<file path="config.mk">
export PLATFORM = ihp-sg13g2
export DESIGN_NAME = cl_div_seq
export DESIGN_NICKNAME = d
export VERILOG_FILES = /design/src/rtl/cl_div_seq.sv
export SDC_FILE = /design/constraint.sdc
export NUM_CORES = 1
export LEC_CHECK = 0
export BUFFER_PORTS_ARGS = -buffer_cell sg13g2_buf_2
export CAP_MARGIN = 20
export CORE_AREA = 22 22 212 215
export CTS_BUF_LIST = sg13g2_buf_8
export DETAILED_ROUTE_END_ITERATION = 8
export DIE_AREA = 0 0 234 237
export PLACE_DENSITY = 0.8
export SYNTH_ARGS = -nofsm -noshare
export SYNTH_HDL_FRONTEND = slang
export SYNTH_SLANG_ARGS = --single-unit
</file>
<file path="constraint.sdc">
create_clock -name clk -period 12.5 [get_ports clk]
set_clock_uncertainty 0.15 [all_clocks]
set_input_delay 1.25 -clock clk [delete_from_list [all_inputs] [get_ports clk]]
set_output_delay 1.25 -clock clk [all_outputs]
set_load 0.02 [all_outputs]
</file>
<file path="src/rtl/cl_div_seq.sv">
// Sequential carry-less (GF(2)[x]) divider: long division MSB first, one or two dividend bits per cycle.
// Define CL_DIV_RADIX4_EN to retire two dividend bits per RUN cycle (same results, half the RUN time).
module cl_div_seq #(
   parameter int DATA_WIDTH = 32
) (
   input  logic                      clk,
   input  logic                      rst,
   input  logic                      start,
   input  logic [2*DATA_WIDTH-1:0]   dividend,
   input  logic [DATA_WIDTH:0]       divisor,
   output logic                      busy,
   output logic                      done,
   output logic [2*DATA_WIDTH-1:0]   quotient,
   output logic [DATA_WIDTH-1:0]     remainder,
   output logic                      div_zero
);

   localparam int W = DATA_WIDTH;
`ifdef CL_DIV_RADIX4_EN
   localparam int BPC = 2;
`else
   localparam int BPC = 1;
`endif
   localparam int STEPS = 2*W/BPC;
   localparam int CW    = $clog2(STEPS+1);
   localparam int DW    = $clog2(W+1);

   typedef enum logic [1:0] {IDLE, RUN, DONE} state_t;

   state_t          state, nxt;
   logic [2*W-1:0]  dvd_q;
   logic [W-1:0]    dvs_q;   // divisor bit W is implied by d and always cancels
   logic [DW-1:0]   d_q, deg;
   logic [CW-1:0]   cnt;
   logic [W:0]      s1;
`ifdef CL_DIV_RADIX4_EN
   logic [W:0]      s2;
`endif

   // One radix-2 step: returns {quotient bit, new remainder}
   function automatic logic [W:0] step(input logic [W-1:0] r, input logic b,
                                       input logic [W-1:0] dv, input logic [DW-1:0] d);
      logic [W:0] t;
      logic [W:0] res;
      t = {r, b};
      if (t[d]) res = {1'b1, t[W-1:0] ^ dv};
      else      res = {1'b0, t[W-1:0]};
      return res;
   endfunction

   always_comb begin
      deg = '0;
      for (int i = 0; i <= W; i++)
         if (divisor[i]) deg = DW'(i);
   end

   always_comb begin
      s1 = step(remainder, dvd_q[2*W-1], dvs_q, d_q);
`ifdef CL_DIV_RADIX4_EN
      s2 = step(s1[W-1:0], dvd_q[2*W-2], dvs_q, d_q);
`endif
   end

   always_ff @(posedge clk or posedge rst) begin
      if (rst) state <= IDLE;
      else     state <= nxt;
   end

   always_comb begin
      nxt = state;
      case (state)
         IDLE:    if (start) nxt = (divisor == '0) ? DONE : RUN;
         RUN:     if (cnt == CW'(STEPS-1)) nxt = DONE;
         DONE:    nxt = IDLE;
         default: nxt = IDLE;
      endcase
   end

   always_comb begin
      busy = (state != IDLE);
      done = (state == DONE);
   end

   always_ff @(posedge clk or posedge rst) begin
      if (rst) begin
         dvd_q     <= '0;
         dvs_q     <= '0;
         d_q       <= '0;
         cnt       <= '0;
         quotient  <= '0;
         remainder <= '0;
         div_zero  <= 1'b0;
      end else begin
         case (state)
            IDLE: if (start) begin
               dvd_q     <= dividend;
               dvs_q     <= divisor[W-1:0];
               d_q       <= deg;
               cnt       <= '0;
               quotient  <= '0;
               remainder <= '0;
               div_zero  <= (divisor == '0);
            end
            RUN: begin
               cnt <= cnt + 1'b1;
`ifdef CL_DIV_RADIX4_EN
               quotient  <= {quotient[2*W-3:0], s1[W], s2[W]};
               remainder <= s2[W-1:0];
               dvd_q     <= {dvd_q[2*W-3:0], 2'b00};
`else
               quotient  <= {quotient[2*W-2:0], s1[W]};
               remainder <= s1[W-1:0];
               dvd_q     <= {dvd_q[2*W-2:0], 1'b0};
`endif
            end
            default: ;
         endcase
      end
   end

endmodule

</file>
# ---- Yosys cells after proc, flatten, opt, wreduce, memory -nomap -nowiden
# Cells that the tools add are included.
dict set report totals {
  in_bits 100
  wordCells 70
  register_bits 208
}
dict set report op_classes {
  n_addsub 1
  muxes 47
  n_eq_ne 5
  reduce_logical 7
  n_bitwise 1
  order_cmp 1
}
# operator n
set op_table {}
lappend op_table {{$pmux W64 S2} 2}
lappend op_table {{$mux W6} 31}
lappend op_table {{$mux W64} 2}
lappend op_table {{$pmux W32 S2} 1}
lappend op_table {{$logic_not A33 Y1} 1}
lappend op_table {{$mux W33} 1}
lappend op_table {{$mux W32} 1}
lappend op_table {{$xor A32 B32 Y32} 1}
lappend op_table {{$pmux W7 S2} 1}
lappend op_table {{$add A7 B1 Y7 const B} 1}
lappend op_table {{$eq A7 B6 Y1 const B} 1}
lappend op_table {{$lt A6 B7 Y1 const B} 1}
lappend op_table {{$mux W7} 1}
lappend op_table {{$bmux W1 S6} 1}
lappend op_table {{$mux W2} 3}
lappend op_table {{$reduce_and A2 Y1} 3}
lappend op_table {{$ne A2 B2 Y1 const B} 2}
lappend op_table {{$pmux W2 S2} 1}
lappend op_table {{$reduce_bool A2 Y1} 2}
lappend op_table {{$eq A2 B1 Y1 const B} 1}
lappend op_table {{$eq A2 B2 Y1 const B} 1}
lappend op_table {{$logic_not A2 Y1} 1}
lappend op_table {{$mux W1} 2}

# ---- Depth between registers and ports, before layout
dict set report depth {
  depth_word 32
  ltp_mapped 11
}

# ---- Worst setup path after synthesis
# OpenSTA, ideal clock, no wires.
dict set report synth_timing {
  path_kind {input port to flip-flop}
  start {in divisor[26]}
  end {reg state[0]}
  path_buffers 0
  t_arrival_ns 1.994
  setup_slack_ns 10.230
  required_time_ns 12.225
  cell_stages 6
  path_cell_list {or2_1 -> nor4_1 -> nand2_1 -> nor4_1 -> nand2b_1 -> a21oi_1}
}
dict set report synth_between {
  elab_chain_cells 4
}
# item line_no
set synth_rtl {}
lappend synth_rtl {{from (decl)} 10} ;# input logic [DATA_WIDTH:0] divisor,
lappend synth_rtl {{$logic_not A33 Y1} 72} ;# IDLE: if (start) nxt = (divisor == '0) ? DONE : RUN;
lappend synth_rtl {{$mux W2 (2 in a row)} 72}
lappend synth_rtl {{$pmux W2 S2} 71} ;# case (state)
lappend synth_rtl {{to (signal assigned)} 66} ;# else state <= nxt;
lappend synth_rtl {{to (decl)} 30} ;# state_t state, nxt;
# No other way between the ends. The select of a mux whose other input is x is not followed.
# A chain may end at the register's enable or synchronous reset.

==> impl_metrics.csv <==
group,metric,value,unit
die,rows,50,
synthesis,ys_seq_area_frac,0.574,
timing,min_period,2790,ps
synthesis,syn_inst,991,
detailed_routing,wirelength,35500,um
cts,htree_num_levels,2,
cts,numCtsBuffers,31,
cts,clock_path_buffers,3,
timing,rsz0062_at_grt,"no",
global_routing,first_global_vias,7960,
timing,slew_headroom,0.730,
global_routing,antenna_found_initial,0,
placed_design,dp.cells,1235,
synthesis,yosys.cell_types.count,31,
die,start_util,0.495,
layout,areaGrowthSynthToFinish,15.0,%
status,status,"finished clean",
power,power.leakage,1080,nW
detailed_routing,num_vias,7716,
synthesis,synth.avg_cell_area,17.9,um2
synthesis,ys_seq_elements,208,
placed_design,dpl-instance-area,19600,um2
timing,drv_fanout,0,
die,die_area,55500,um2
global_routing,grt_usage,0.0832,
synthesis,synthFlopType,"dfrbpq_1",
worst_setup_path,worstPathRequired,12440,ps
global_routing,overflow,0,
detailed_routing,drc,0,
worst_setup_path,crit_arrival,2740,ps
layout,layout_commonest_cell,"dfrbpq_1",
detailed_routing,viasPerCell,6.09,
die,num_io_pins,199,
timing,finalSetupViolations,0,
worst_setup_path,crit_fanout,8,
cts,cts_tree,"done",
placed_design,gp_congestion,0.554,
layout,layout-drive-gt1-share,0.185,
detailed_routing,ant_nets,0,
timing,maxSlewViolCount,0,
timing,fin_crit_sh,0.223,
cts,insertion_delay,260,ps
global_routing,grt_start_max_net_pins,9,
worst_setup_path,crit_top_cell,"buf_1",
detailed_routing,wl_per_cell,28.0,um
timing,hold_viol,0,
die,fp.dieW,234,um
timing,holdWs,132,ps
power,total_power,1.42,mW
die,fp.dieH,237,um
min_path,holdCritPathClass,"flop to flop",
detailed_routing,drt_pass1_iterations,4,
layout,nNetsFinal,1368,
worst_setup_path,slowest_stage,"buf_1",
synthesis,synthesis.area,17800,um2
power,worst_ir_drop_vdd,1.47,mV
synthesis,syn-num-nets,1091,
placed_design,port_buffers,198,
cts,clock-sinks,208,
die,taps,0,
flow_run,max_cap_viol_count,0,
layout,layout.cells.non_filler,1268,
timing,fmax,0.358,GHz
die,core,35800,um2
power,power_density,69.6,nW/um2
worst_setup_path,critPathMaxStageDelay,240,ps
layout,fin_area,20400,um2
worst_setup_path,worstSetupPathType,"primary input to async pin",
placed_design,hpwl,28600,um
cts,cts_hold_buf,0,
global_routing,grt_pass1_wl,54800,um
timing,tns,0,ps
cts,post-cts-setup-buffers,0,
timing,worstMarginPinSlew,678,ps
layout,final_cell_mix,"dfrbpq_1 (208), buf_2 (198), o21ai_1 (154)",
cts,cts-resized-gates,0,
synthesis,synth-warning-count,1,
worst_setup_path,worst_setup_path_end_kind,"async pin",
layout,num_antenna_cells,0,
worst_setup_path,crit_chain,"buf_2, inv_1, buf_1, buf_1, buf_1, buf_1, buf_1, buf_1",
worst_setup_path,start_kind,"primary input",
cts,clk_pin_slew,30,ps
detailed_routing,drtIter0Drc,354,
cts,cts-root-buf,"buf_8",
-- registers in the layout, summed over array words and instances (netlist names) --
signal     flops
cnt            7
d_q            6
div_zero       1
dvd_q         64
dvs_q         32
quotient      64
remainder     32
state          2
-- per-layer routing --
layer   vias up  global-route usage  share of wire  wire length [um]
Metal5        -                   0              0                 0
Metal4        0            0.000401          0.020               693
Metal3      109               0.131           0.44             15600
Metal2     3524               0.211           0.54             19200
Metal1     4083                   -              -                 -
-- synthesized netlist by cell type (8+ instances only) --
cell type	instances	area (um2)
nor2_1	23	167
mux2_1	30	544
buf_1	62	450
a21oi_1	77	699
and2_1	65	590
xor2_1	35	508
nand2_1	113	820
nor4_1	10	109
o21ai_1	154	1400
nor3_1	8	72.6
a22oi_1	67	727
inv_1	82	446
dfrbpq_1	208	10200
-- per-stage QoR --
| step | utilization | setup WS (ps) |
|---|---|---|
| 3_5_place_dp | 0.548 | 9400 |
| 2_1_floorplan | - | 7370 |
| 4_1_cts | 0.570 | 9690 |
| 5_1_grt | 0.570 | 9610 |
| 6_report | 0.570 | 9710 |
| 3_3_place_gp | 0.548 | 9480 |
-- cell type report --
cell class / instances / area (um2)
repair buffers: 321 / 2690
fillers: 1907 / 15400
multi-input cells: 624 / 6310
flip-flops and latches: 208 / 10200
clock buffers: 33 / 778
inverters: 82 / 446
-- worst max-delay path, delay by kind of cell --
family,cells,cell delay [ps]
buffers and inverters,8,1490
-- final timing paths --
| path | startpoint | to | slack, ps | depth (start not counted) |
|---|---|---|---|---|
| hold / removal | dvd_q[29]$_DFFE_PP0P_ | dvd_q[29]$_DFFE_PP0P_ | 130 | 2 |
| min in group asynchronous | rst | quotient[4]$_DFFE_PP0P_ | 1170 | 2 |
| setup / recovery | rst | dvd_q[56]$_DFFE_PP0P_ | 9710 | 8 |
| max in group clk | d_q[1]$_DFFE_PP0P_ | remainder[10]$_DFFE_PP0P_ | 9770 | 10 |
| hold reg to reg | dvd_q[29]$_DFFE_PP0P_ | dvd_q[29]$_DFFE_PP0P_ | 130 | 2 |
| setup reg to reg | d_q[1]$_DFFE_PP0P_ | remainder[10]$_DFFE_PP0P_ | 9770 | 10 |
-- power breakdown --
part	internal, mW	switching [mW]
logic	0.0490	0.0671
clock network	0.194	0.157
registers	0.940	0.0122
-- kinds of logic after synthesis --
| kind of cell | Yosys count | synth area share |
|---|---|---|
| DFF | 208 | 0.574 |
| and+or+nand+nor | 246 | 0.115 |
| muxes | 39 | 0.0479 |
| AOI/OAI and AO/OA | 304 | 0.164 |
| buffers and inverters | 159 | 0.0708 |
| xor gates and xnor gates | 35 | 0.0286 |
Note: power is estimated with default switching activity, not from simulation.
